**src/rtl/mem_port_arbiter.sv**
```systemverilog
// Two-port arbiter in front of the unified RV32 memory: one access in flight,
// ready-handshake memory side, one-cycle rvalid back to the owning port.
module mem_port_arbiter #(
  parameter int TIMEOUT    = 16,
  parameter int FIXED_PRIO = 0
) (
  input  logic        clk,
  input  logic        reset,
  input  logic        p0_req,
  input  logic        p0_we,
  input  logic [31:0] p0_addr,
  input  logic [31:0] p0_wdata,
  input  logic [3:0]  p0_wstrb,
  input  logic        p1_req,
  input  logic        p1_we,
  input  logic [31:0] p1_addr,
  input  logic [31:0] p1_wdata,
  input  logic [3:0]  p1_wstrb,
  output logic        p0_gnt,
  output logic        p1_gnt,
  output logic        p0_rvalid,
  output logic        p1_rvalid,
  output logic [31:0] rdata,
  output logic        err,
  output logic        busy,
  output logic        mem_req,
  output logic        mem_we,
  output logic [31:0] mem_addr,
  output logic [31:0] mem_wdata,
  output logic [3:0]  mem_wstrb,
  input  logic        mem_ready,
  input  logic [31:0] mem_rdata
);

  typedef enum logic [1:0] {IDLE, ACCESS, RESP} state_t;

  localparam logic [7:0] TO_LAST = 8'(TIMEOUT - 1);

  state_t      state, state_nxt;
  logic        owner, last_owner;
  logic        lat_we;
  logic [31:0] lat_addr, lat_wdata;
  logic [3:0]  lat_wstrb;
  logic [7:0]  cnt;
  logic [31:0] rdata_q;
  logic        err_q;

  logic        any_req, winner, grant, done_ok, done_to;
  logic        sel_we;
  logic [31:0] sel_addr, sel_wdata;
  logic [3:0]  sel_wstrb;

  // winner = 1 selects port 1; only meaningful while any_req is high.
  always_comb begin
    // NOTE: every always_comb output gets a default first so no path can infer a latch.
    winner = p1_req;
    if (p0_req && p1_req)
      winner = (FIXED_PRIO != 0) ? 1'b0 : ~last_owner;
  end

  assign any_req   = p0_req | p1_req;
  assign grant     = (state == IDLE) && any_req;
  assign done_ok   = (state == ACCESS) && mem_ready;
  assign done_to   = (state == ACCESS) && !mem_ready && (cnt == TO_LAST);

  assign sel_we    = winner ? p1_we    : p0_we;
  assign sel_addr  = winner ? p1_addr  : p0_addr;
  assign sel_wdata = winner ? p1_wdata : p0_wdata;
  assign sel_wstrb = winner ? p1_wstrb : p0_wstrb;

  always_ff @(posedge clk) begin
    // NOTE: sequential state uses non-blocking assignments so every register samples pre-edge values.
    if (reset) state <= IDLE;
    else       state <= state_nxt;
  end

  always_comb begin
    state_nxt = state;
    case (state)
      IDLE:    if (any_req) state_nxt = ACCESS;
      ACCESS:  if (done_ok || done_to) state_nxt = RESP;
      RESP:    state_nxt = IDLE;
      default: state_nxt = IDLE;
    endcase
  end

  always_ff @(posedge clk) begin
    if (reset) begin
      // NOTE: the latched request fields are reset too, because they drive mem_* directly and must read 0 after reset.
      owner      <= 1'b0;
      last_owner <= 1'b1;
      lat_we     <= 1'b0;
      lat_addr   <= '0;
      lat_wdata  <= '0;
      lat_wstrb  <= '0;
      cnt        <= '0;
      rdata_q    <= '0;
      err_q      <= 1'b0;
    end else begin
      if (grant) begin
        owner      <= winner;
        last_owner <= winner;
        lat_we     <= sel_we;
        lat_addr   <= sel_addr & 32'hFFFF_FFFC;
        lat_wdata  <= sel_wdata;
        lat_wstrb  <= sel_wstrb;
        cnt        <= '0;
      end
      if (state == ACCESS) cnt <= cnt + 8'd1;
      if (done_ok) begin
        rdata_q <= lat_we ? 32'h0 : mem_rdata;
        err_q   <= 1'b0;
      end else if (done_to) begin
        rdata_q <= 32'h0;
        err_q   <= 1'b1;
      end
    end
  end

  // Grants are suppressed while reset is high, since the edge would discard them anyway.
  always_comb begin
    p0_gnt    = grant && !winner && !reset;
    p1_gnt    = grant &&  winner && !reset;
    p0_rvalid = (state == RESP) && !owner;
    p1_rvalid = (state == RESP) &&  owner;
    busy      = (state != IDLE);
    mem_req   = (state == ACCESS);
    mem_we    = (state == ACCESS) && lat_we;
    mem_wstrb = ((state == ACCESS) && lat_we) ? lat_wstrb : 4'b0000;
    mem_addr  = lat_addr;
    mem_wdata = lat_wdata;
    rdata     = rdata_q;
    err       = err_q;
  end

endmodule
```
**config.mk**
```make
export PLATFORM = ihp-sg13g2
export DESIGN_NAME = mem_port_arbiter
export DESIGN_NICKNAME = d
export VERILOG_FILES = /design/src/rtl/mem_port_arbiter.sv
export SDC_FILE = /design/constraint.sdc
export NUM_CORES = 1
export LEC_CHECK = 0
export BUFFER_PORTS_ARGS = -buffer_cell sg13g2_buf_2
export CORE_ASPECT_RATIO = 1.5
export CORE_MARGIN = 20
export CORE_UTILIZATION = 45
export DETAILED_ROUTE_END_ITERATION = 16
export GPL_ROUTABILITY_DRIVEN = 1
export HOLD_SLACK_MARGIN = 0.12
export PLACE_DENSITY = 0.77
export SYNTH_ARGS = -nofsm -noshare
export SYNTH_HDL_FRONTEND = slang
export SYNTH_SLANG_ARGS = --single-unit
```
**constraint.sdc**
```tcl
create_clock -name clk -period 1.2 [get_ports clk]
set_input_delay 0.24 -clock clk [delete_from_list [all_inputs] [get_ports clk]]
set_output_delay 0.24 -clock clk [all_outputs]
set_load 0.05 [all_outputs]
```
==> flow_metrics.env, run 1 <==
export IMPL_min_period_over_period_pct=105
export IMPL_endpoint_kind="output pin"
export IMPL_stdcell_area_um2=15200
export IMPL_antenna_cells=0
export IMPL_drcViolationCount=0
export IMPL_taps=0
export IMPL_num_rows=47
export IMPL_globalRoutemetal4Util_pct=0.579
export IMPL_metal3_length_mm=12.8
export IMPL_crit_type="reg2out"
export IMPL_min_from="p0_addr[24]"
export IMPL_die_height_um=221
export IMPL_dr_first_iter_drc_count=213
export IMPL_metal3_usage_pct=16.5
export IMPL_peakVddDrop_mv=13.0
export IMPL_cts_tree="done"
export IMPL_utilization_pct=70.8
export IMPL_grt_pass1_vias=5670
export IMPL_drv_fanout=1
export IMPL_nNetsFinal=1228
export IMPL_grt_max_degree=17
export IMPL_yosys_top_cells_area="dfrbpq_1 56%, nand2_1 8.2%, a22oi_1 7.4%"
export IMPL_wirelength_metal2_mm=14.6
export IMPL_wire_per_inst_um=26.9
export IMPL_cts_buffer_depth=2
export IMPL_startpoint_type="register"
export IMPL_violations="fanout limit, setup timing"
export IMPL_r2r_start="state[0]"
export IMPL_syn_cell_area_um2=9870
export IMPL_fp_dieW_um=161
export IMPL_clkTransAtPathRegs_ns=0.03
export IMPL_clock_latency_ns=0.29
export IMPL_reg2reg_slack_ns=0.06
export IMPL_ant_nets=0
export IMPL_io_buffers=276
export IMPL_finalWorstSetupSlack_ns=-0.0579
export IMPL_ys_ff_latch=112
export IMPL_gp_congestion=0.620
export IMPL_multi_input_area_um2=3530
export IMPL_max_freq_mhz=795
export IMPL_yosys_area_top_type_share_pct=55.6
export IMPL_instances_no_fill=1051
export IMPL_die_area_um2=35600
export IMPL_dp_hpwl_mm=21.9
export IMPL_critical_path_arrival_ns=1.02
export IMPL_vias=5527
export IMPL_startpoint="state[1]"
export IMPL_cp_required_ns=0.96
export IMPL_yosysWarningCount=1
export IMPL_clk_root_buffer_cell="buf_8"
export IMPL_seqCellArea_um2=5490
export IMPL_final_cell_mix="289 x buf_2, 112 x tiehi, 111 x nand2_1"
export IMPL_critical_path_max_fanout=5
export IMPL_fin_skew_ns=0.00222
export IMPL_wl_mm=28.3
export IMPL_cts_buffers=17
export IMPL_top_usage_layer="Metal2"
export IMPL_grt_pass1_wl_mm=40.9
export IMPL_cap_violations=0
export IMPL_ys_seq_area_share_pct=55.6
export IMPL_mostFrequentLayoutCell="buf_2"
export IMPL_grt_use_total_pct=10.3
export IMPL_overflow=0
export IMPL_leakage_nw=524
export IMPL_power_density_nw_per_um2=670
export IMPL_status="complete, but fails checks"
export IMPL_tightest_slew_ns=0.249
export IMPL_syn_area_per_cell_um2=18.4
export IMPL_wl_metal4_um=944
export IMPL_place_inst=958
export IMPL_synth_area_leader_cell="dfrbpq_1"
export IMPL_p_total_w=0.0102
export IMPL_setup_viol=6
export IMPL_fillCellCount=948
export IMPL_drtPass1Iterations=4
export IMPL_start_util_pct=46.1
export IMPL_reg2regPathDepth=8
export IMPL_viasPerCell=5.26
export IMPL_critPathCapture="mem_wstrb[2]"
export IMPL_fin_crit_ns=1.26
export IMPL_slew_headroom_pct=90.1
export IMPL_antenna_found_initial=0
export IMPL_r2r_end="mem_addr[29]"
export IMPL_io_pins=283
export IMPL_drive_above_1_share_pct=38.0
export IMPL_ys_types=35
export IMPL_syn_to_final_growth_pct=53.5
export IMPL_holdCritPathClass="in2reg"
export IMPL_rsz0062_at_grt="true"
export IMPL_syn_inst=535
export IMPL_cts_sinks=112
export IMPL_grtUsagemetal2_pct=25.2
export IMPL_slew_violations=0
export IMPL_hold_violations=0
export IMPL_core_area_um2=21400
export IMPL_htree_levels=4
export IMPL_placed_cell_area_um2=13100
[kinds of logic (layout without fill, tap and decap cells)]
logic type	Yosys count	after routing	share of synthesized area, %
XOR/XNOR	1	1	0.147
flip-flops	112	112	55.6
AO/OA/AOI/OAI	186	186	20.1
buffers and inverters	57	461	8.57
other	2	114	0.147
multiplexers	1	1	0.184
AND/OR/NAND/NOR	176	176	15.2
[power breakdown]
group / total (W) / internal, W / switching [W]
clock network: 0.00302 / 0.00199 / 0.00103
registers: 0.00549 / 0.00540 / 0.0000862
logic: 0.00165 / 0.000638 / 0.00101
total: 0.0102 / 0.00803 / 0.00212
[synthesized netlist by cell type, drive strengths merged]
cell type	instances
nand2	142
dfrbpq	112
a21oi	78
a22oi	67
buf	50
o21ai	39
inv	7
nor2	7
and2	6
nor3	5
and3	3
and4	3
nand3	3
nand2b	2
a21o	1
a221oi	1
mux2	1
nand3b	1
nand4	1
nor2b	1
nor4	1
or2	1
tiehi	1
tielo	1
xnor2	1
[worst min path at each step]
stage,to,cells after the start
2_1_floorplan,lat_wstrb[0],2
3_3_place_gp,lat_wstrb[0],2
3_5_place_dp,mem_addr[23],2
4_1_cts,mem_wdata[17],3
5_1_grt,mem_addr[24],3
6_report,mem_addr[24],3
[area by class of cell]
class	count	area share, %
tie cells	114	5.46
repair buffers	437	29.8
clock buffers	17	4.95
multi-input cells	364	23.3
inverters	7	0.275
flip-flops and latches	112	36.3
[layer usage]
layer	up-vias	part of all wire [%]
Metal1	2880	-
Metal2	2525	51
Metal3	122	45
Metal4	0	3.3
Metal5	-	0
[what timing repair did]
action,CTS,global route
endpoints found under the hold margin,61,0
hold buffers,61,0
gates resized for setup,24,15
endpoints found under the setup margin,8,53
pin swaps,5,12
setup buffers,7,9
[stage by stage]
stage          hold slack (ns)  setup TNS, ns  setup slack (ns)
3_3_place_gp             0.271              0            0.0495
5_1_grt                  0.124         -0.610            -0.108
4_1_cts                  0.121         -0.223           -0.0560
6_report                 0.128         -0.224           -0.0579
3_5_place_dp             0.273              0            0.0283
2_1_floorplan            0.260        -0.0603           -0.0151
[worst max-delay path, cell delays in order, from the launching register on]
cell      delay, ns
dfrbpq_2       0.19
nand2b_1       0.12
inv_2          0.05
and2_2         0.15
and2_1         0.12
buf_8          0.10
[registers in the layout, summed over array words and instances, names as in the netlist]
register and cells:
rdata 32, err 1, lat_we 1, mem_wdata 32
last_owner 1, owner 1, lat_wstrb 4, mem_addr 30
cnt 8, state 2
Power figures use the tool's default switching activity.
==> run 2, diff against run 1 <==
ABC_AREA = 1   (was not set)
CORE_MARGIN = not set   (was 20)
CTS_CLUSTER_SIZE = 7   (was not set)
PLACE_DENSITY = 0.79   (was 0.77)
==> run 2 against run 1 <==
The run still ends with fanout limit, setup timing unresolved. Clock-buffer cell count did not move. Non-clock buffer count grew 3. Area after synthesis down 6.6%. Synthesized cell count is 0.19% lower. Global-route usage rose by 1.9 points. Register-to-register slack got worse by 0.02 ns. Critical path type unchanged. Largest power group unchanged.
==> flow_metrics.env, run 2 <==
export IMPL_r2r_start="state[1]"
export IMPL_drive_above_1_share_pct=34.3
export IMPL_ys_seq_area_share_pct=59.5
export IMPL_p_total_w=0.0107
export IMPL_wirelength_metal2_mm=16.2
export IMPL_fin_skew_ns=0.00658
export IMPL_rsz0062_at_grt="true"
export IMPL_startpoint="state[1]"
export IMPL_fillCellCount=816
export IMPL_fin_crit_ns=1.24
export IMPL_nNetsFinal=1239
export IMPL_wire_per_inst_um=27.9
export IMPL_grt_max_degree=17
export IMPL_cts_sinks=112
export IMPL_yosysWarningCount=1
export IMPL_globalRoutemetal4Util_pct=1.17
export IMPL_yosys_top_cells_area="dfrbpq_1 60%, nand2_1 12%, a22oi_1 8.0%"
export IMPL_power_density_nw_per_um2=691
export IMPL_metal3_length_mm=11.2
export IMPL_leakage_nw=446
export IMPL_dr_first_iter_drc_count=403
export IMPL_p_clk_share_pct=28.4
export IMPL_violations="fanout limit, setup timing"
export IMPL_fp_dieW_um=152
export IMPL_htree_levels=4
export IMPL_yosysMostFrequentCell="nand2_1"
export IMPL_crit_type="reg2out"
export IMPL_holdCritPathClass="in2reg"
export IMPL_mostFrequentLayoutCell="buf_2"
export IMPL_grtUsagemetal2_pct=34.2
export IMPL_clk_root_buffer_cell="buf_8"
export IMPL_final_cell_mix="278 x buf_2, 149 x nand2_1, 112 x tiehi"
export IMPL_min_from="mem_rdata[16]"
export IMPL_hold_violations=0
export IMPL_antenna_found_initial=0
export IMPL_dp_hpwl_mm=20.5
export IMPL_syn_to_final_growth_pct=67.3
export IMPL_metal3_usage_pct=15.6
export IMPL_ys_types=24
export IMPL_start_util_pct=45.7
export IMPL_core_area_um2=20200
export IMPL_clkTransAtPathRegs_ns=0.03
export IMPL_grt_use_total_pct=12.1
export IMPL_startpoint_type="register"
export IMPL_endpoint_kind="output pin"
export IMPL_tightest_slew_ns=0.251
export IMPL_gp_congestion=0.589
export IMPL_max_freq_mhz=809
export IMPL_cap_violations=0
export IMPL_status="complete, but fails checks"
export IMPL_min_period_over_period_pct=103
export IMPL_ys_ff_latch=112
export IMPL_cts_buffers=17
export IMPL_syn_area_per_cell_um2=17.3
export IMPL_overflow=0
export IMPL_drtPass1Iterations=5
export IMPL_switching_power_w=0.00235
export IMPL_ant_nets=0
export IMPL_die_area_um2=31900
export IMPL_finalSetupTns_ns=-0.122
export IMPL_taps=0
export IMPL_io_buffers=276
export IMPL_drv_fanout=1
export IMPL_wl_metal4_mm=2.18
export IMPL_clock_latency_ns=0.30
export IMPL_syn_cell_area_um2=9220
export IMPL_cts_buffer_depth=2
export IMPL_drcViolationCount=0
export IMPL_peakVddDrop_mv=18.7
export IMPL_ys_top_cells_by_count="152 x nand2_1, 112 x dfrbpq_1, 72 x a21oi_1, 68 x a22oi_1, 41 x o21ai_1"
export IMPL_holdWs_ns=0.128
export IMPL_p_int_w=0.00830
export IMPL_synth_area_leader_cell="dfrbpq_1"
export IMPL_io_pins=283
export IMPL_combPwrFrac_pct=19.3
export IMPL_grt_pass1_vias=5659
export IMPL_finalWorstSetupSlack_ns=-0.0354
export IMPL_wl_mm=29.6
export IMPL_p_sw_share_pct=22.1
export IMPL_antenna_cells=0
export IMPL_viasPerCell=5.49
export IMPL_grt_pass1_wl_mm=43.0
export IMPL_cp_required_ns=0.96
export IMPL_slew_headroom_pct=90.0
export IMPL_slew_violations=0
export IMPL_syn_inst=534
export IMPL_yosys_area_top_type_share_pct=59.5
export IMPL_num_rows=46
export IMPL_pwr_share_seq_pct=52.4
export IMPL_cts_tree="done"
export IMPL_ys_flop_type="dfrbpq_1"
export IMPL_die_height_um=210
export IMPL_setup_viol=6
export IMPL_vias=5831
export IMPL_top_usage_layer="Metal2"
export IMPL_critical_path_max_fanout=3
export IMPL_critical_path_arrival_ns=1.00
==> run 2: changes by cell type after synthesis, moves of 4 or more <==
cell,before,now
buf_8,16,7
a21oi_2,31,0
nand2_2,31,2
nand2_1,111,152
a21oi_1,47,72
inv_1,6,12
buf_1,12,19
and2_1,6,0
nor2b_1,1,5
==> run 2: critical path, cell delays in order (launching register included) <==
cell	delay, ns
dfrbpq_2	0.20
nor2_2	0.10
o21ai_1	0.10
nor2_2	0.10
nand2_2	0.08
inv_4	0.05
buf_16	0.08
==> run 2: path summary, 6_finish.rpt <==
kind	endpoint	slack [ns]	depth (start not counted)
worst min-delay path	rdata[16]	0.13	3
worst min register to register	rdata[26]	0.30	2
worst max-delay path	p0_gnt	-0.04	6
worst max register to register	mem_addr[6]	0.04	8
==> run 2: power groups by stage <==
stage	sequential [W]	clock (W)	combinational (W)
3_3_place_gp	0.00560	0	0.00168
4_1_cts	0.00557	0.00305	0.00191
3_5_place_dp	0.00561	0	0.00169
5_1_grt	0.00560	0.00318	0.00217
6_report	0.00558	0.00302	0.00205
2_1_floorplan	0.00604	0	0.000568
==> run 2: repair_timing <==
item | CTS | global route
pin swaps | 1 | 8
hold buffers | 80 | 1
resized for setup | 32 | 41
setup buffers | 9 | 6
setup endpoints to repair | 10 | 81
endpoints found under the hold margin | 80 | 1
==> run 2: kinds of logic (layout without fill, tap and decap cells) <==
group | Yosys count | after routing | synth area share [%]
compound gates | 183 | 183 | 19.4
simple gates | 180 | 180 | 14.8
flops | 112 | 112 | 59.5
buf+inv | 57 | 473 | 6.04
other cells | 2 | 114 | 0.157
==> run 2: layout make-up <==
type                       instances  area, um2  area share [%]
timing repair buffer             440       5020            32.5
tie                              114        827            5.36
inverter                          16        112           0.729
multi-input combinational        363       3230            20.9
clock buffer                      17        749            4.86
sequential                       112       5490            35.6
==> run 2: stage by stage <==
stage,util [%],setup slack (ns),std cells,area (um2)
2_1_floorplan,-,0.0668,646,10000
3_3_place_gp,63.7,0.00994,950,12900
3_5_place_dp,63.7,-0.00111,950,12900
4_1_cts,75.0,-0.0436,1055,15100
5_1_grt,76.4,-0.109,1062,15400
6_report,76.4,-0.0354,1062,15400
==> run 2: layer usage <==
metal | vias up | part of all wire (%)
Metal5 | - | 0
Metal4 | 0 | 7.4
Metal2 | 2696 | 55
Metal3 | 246 | 38
Metal1 | 2889 | -
==> run 3, diff against run 2 <==
clock period = 1.15 ns   (was 1.2 ns; I/O delays follow)
==> run 3 against run 2 <==
The run still ends with fanout limit, setup timing unresolved. Register-to-register slack got worse by 0.10 ns. Non-clock buffer count is 36 higher. Critical path depth grew 3. Core utilization grew 4.9 points. Hold slack gained 0.011 ns. Critical path type is now in2reg. Critical endpoint is now rdata[4].
==> flow_metrics.env, run 3 (same netlist as run 2, synthesis figures left out) <==
export IMPL_status="complete, but fails checks"
export IMPL_violations="fanout limit, setup timing"
export IMPL_finalWorstSetupSlack_ns=-0.0980
export IMPL_grt_pass1_wl_mm=45.5
export IMPL_grt_pass1_vias=5881
export IMPL_cp_required_ns=1.32
export IMPL_drv_fanout=1
export IMPL_cts_tree="done"
export IMPL_crit_type="in2reg"
export IMPL_die_height_um=210
export IMPL_instances_no_fill=1098
export IMPL_wl_metal4_mm=4.22
export IMPL_nNetsFinal=1275
export IMPL_critical_path_arrival_ns=1.42
export IMPL_rsz0062_at_grt="true"
export IMPL_setup_viol=45
export IMPL_critical_path_max_fanout=8
export IMPL_crit_family="buffers and inverters"
export IMPL_metal3_length_mm=12.5
export IMPL_place_inst=963
export IMPL_vias=6622
export IMPL_final_cell_mix="285 x buf_2, 115 x nand2_1, 112 x tiehi"
export IMPL_overflow=0
export IMPL_io_buffers=276
export IMPL_stdcell_area_um2=16400
export IMPL_gp_congestion=0.593
export IMPL_fin_crit_ns=1.25
export IMPL_tightest_slew_ns=0.262
export IMPL_wire_per_inst_um=32.6
export IMPL_wl_mm=35.8
export IMPL_dp_slack_ns=-0.0336
export IMPL_ant_nets=0
export IMPL_antenna_found_initial=0
export IMPL_slew_headroom_pct=89.6
export IMPL_syn_to_final_growth_pct=78.0
export IMPL_drive_above_1_share_pct=40.3
export IMPL_grt_max_degree=17
export IMPL_fillCellCount=663
export IMPL_io_pins=283
export IMPL_htree_levels=4
export IMPL_holdWs_ns=0.139
export IMPL_wirelength_metal2_mm=19.0
export IMPL_taps=0
export IMPL_crit_buf_inv=4
export IMPL_mostFrequentLayoutCell="buf_2"
export IMPL_num_rows=46
export IMPL_drtPass1Iterations=5
export IMPL_dr_first_iter_drc_count=593
export IMPL_cts_buffer_depth=2
export IMPL_fp_dieW_um=152
export IMPL_min_period_over_period_pct=109
export IMPL_hold_violations=0
export IMPL_max_freq_mhz=801
export IMPL_crit_chain="dlygate4sd3_1 -> buf_2 -> nor3_1 -> nand3_1 -> nand2_2 -> inv_8 -> buf_16 -> nand2_1 -> a21oi_2"
export IMPL_power_density_nw_per_um2=701
export IMPL_slew_violations=0
export IMPL_clkTransAtPathRegs_ns=0.03
export IMPL_dp_hpwl_mm=20.7
export IMPL_core_area_um2=20200
export IMPL_clock_latency_ns=0.30
export IMPL_holdCritPathClass="in2reg"
export IMPL_peakVddDrop_mv=21.1
export IMPL_viasPerCell=6.03
export IMPL_p_total_w=0.0115
export IMPL_endpoint_kind="register"
export IMPL_cts_buffers=17
export IMPL_fin_skew_ns=0.00515
export IMPL_cts_sinks=112
export IMPL_worst_path_largest_cell_delay_ns=0.36
export IMPL_grt_use_total_pct=12.8
export IMPL_die_area_um2=31900
export IMPL_start_util_pct=45.7
export IMPL_placed_cell_area_um2=13000
export IMPL_clk_root_buffer_cell="buf_8"
export IMPL_antenna_cells=0
export IMPL_crit_path_top_delay_cell="dlygate4sd3_1"
export IMPL_drcViolationCount=0
export IMPL_leakage_nw=422
export IMPL_startpoint_type="input port"
export IMPL_cap_violations=0
==> run 3: cell types whose count changed in the layout (fill, tap and decap cells not counted), moves of 2 or more <==
cell           delta
buf_8             -3
a21oi_1          -29
a21oi_2          +29
buf_16            +9
buf_1            +11
buf_2             +7
buf_4             -2
nand2_1          -34
dlygate4sd3_1    +14
nand2_2          +34
==> run 3: layer usage <==
layer   GRT usage (%)  up-vias  part of all wire [%]
Metal1              -     2965                     -
Metal5              0        -                 0.042
Metal4           1.68        3                    12
Metal3           16.1      503                    35
Metal2           36.2     3151                    53
==> run 3: path summary, 6_finish.rpt <==
check	end	startpoint	slack (ns)	cells past startpoint
setup / recovery	rdata[4]	mem_ready	-0.1	9
hold / removal	mem_addr[9]	p1_addr[9]	0.14	3
setup reg to reg	rdata[4]	state[1]	-0.06	11
hold reg to reg	rdata[25]	rdata[25]	0.29	2
==> run 3: final cells by class <==
| type | count | area, um2 | area share (%) |
|---|---|---|---|
| clock buffer | 17 | 749 | 4.57 |
| multi-input combinational | 363 | 3520 | 21.5 |
| sequential | 112 | 5490 | 33.5 |
| timing repair buffer | 476 | 5700 | 34.7 |
| tie | 114 | 827 | 5.04 |
| inverter | 16 | 125 | 0.763 |
==> run 3: worst register-to-register path, stage by stage (launching register included) <==
cell and delay (ns):
dfrbpq_2 0.20, inv_4 0.03, nand2_2 0.07, buf_1 0.08
buf_2 0.08, nor3_2 0.06, nand3_1 0.15, nand2_2 0.12
inv_8 0.08, buf_16 0.10, nand2_1 0.04, a21oi_2 0.07
==> run 3: report_power, final <==
| group | switching (W) | total, W | internal (W) |
|---|---|---|---|
| Clock | 0.00115 | 0.00323 | 0.00208 |
| Sequential | 0.000138 | 0.00584 | 0.00570 |
| Combinational | 0.00139 | 0.00244 | 0.00105 |
| Total | 0.00268 | 0.0115 | 0.00883 |
==> run 3: stage by stage <==
step           util, %  TNS (ns)
2_1_floorplan        -         0
3_3_place_gp      64.5         0
3_5_place_dp      64.5   -0.0336
4_1_cts           77.1    -0.353
5_1_grt           81.2     -6.02
6_report          81.2     -2.69
==> run 3: what timing repair did <==
| item | 4_1_cts | 5_1_grt |
|---|---|---|
| endpoints found under the hold margin | 93 | 2 |
| setup buffers | 13 | 16 |
| hold buffers | 93 | 2 |
| pin swaps | 6 | 29 |
| setup endpoints to repair | 8 | 115 |
| resized for setup | 38 | 113 |
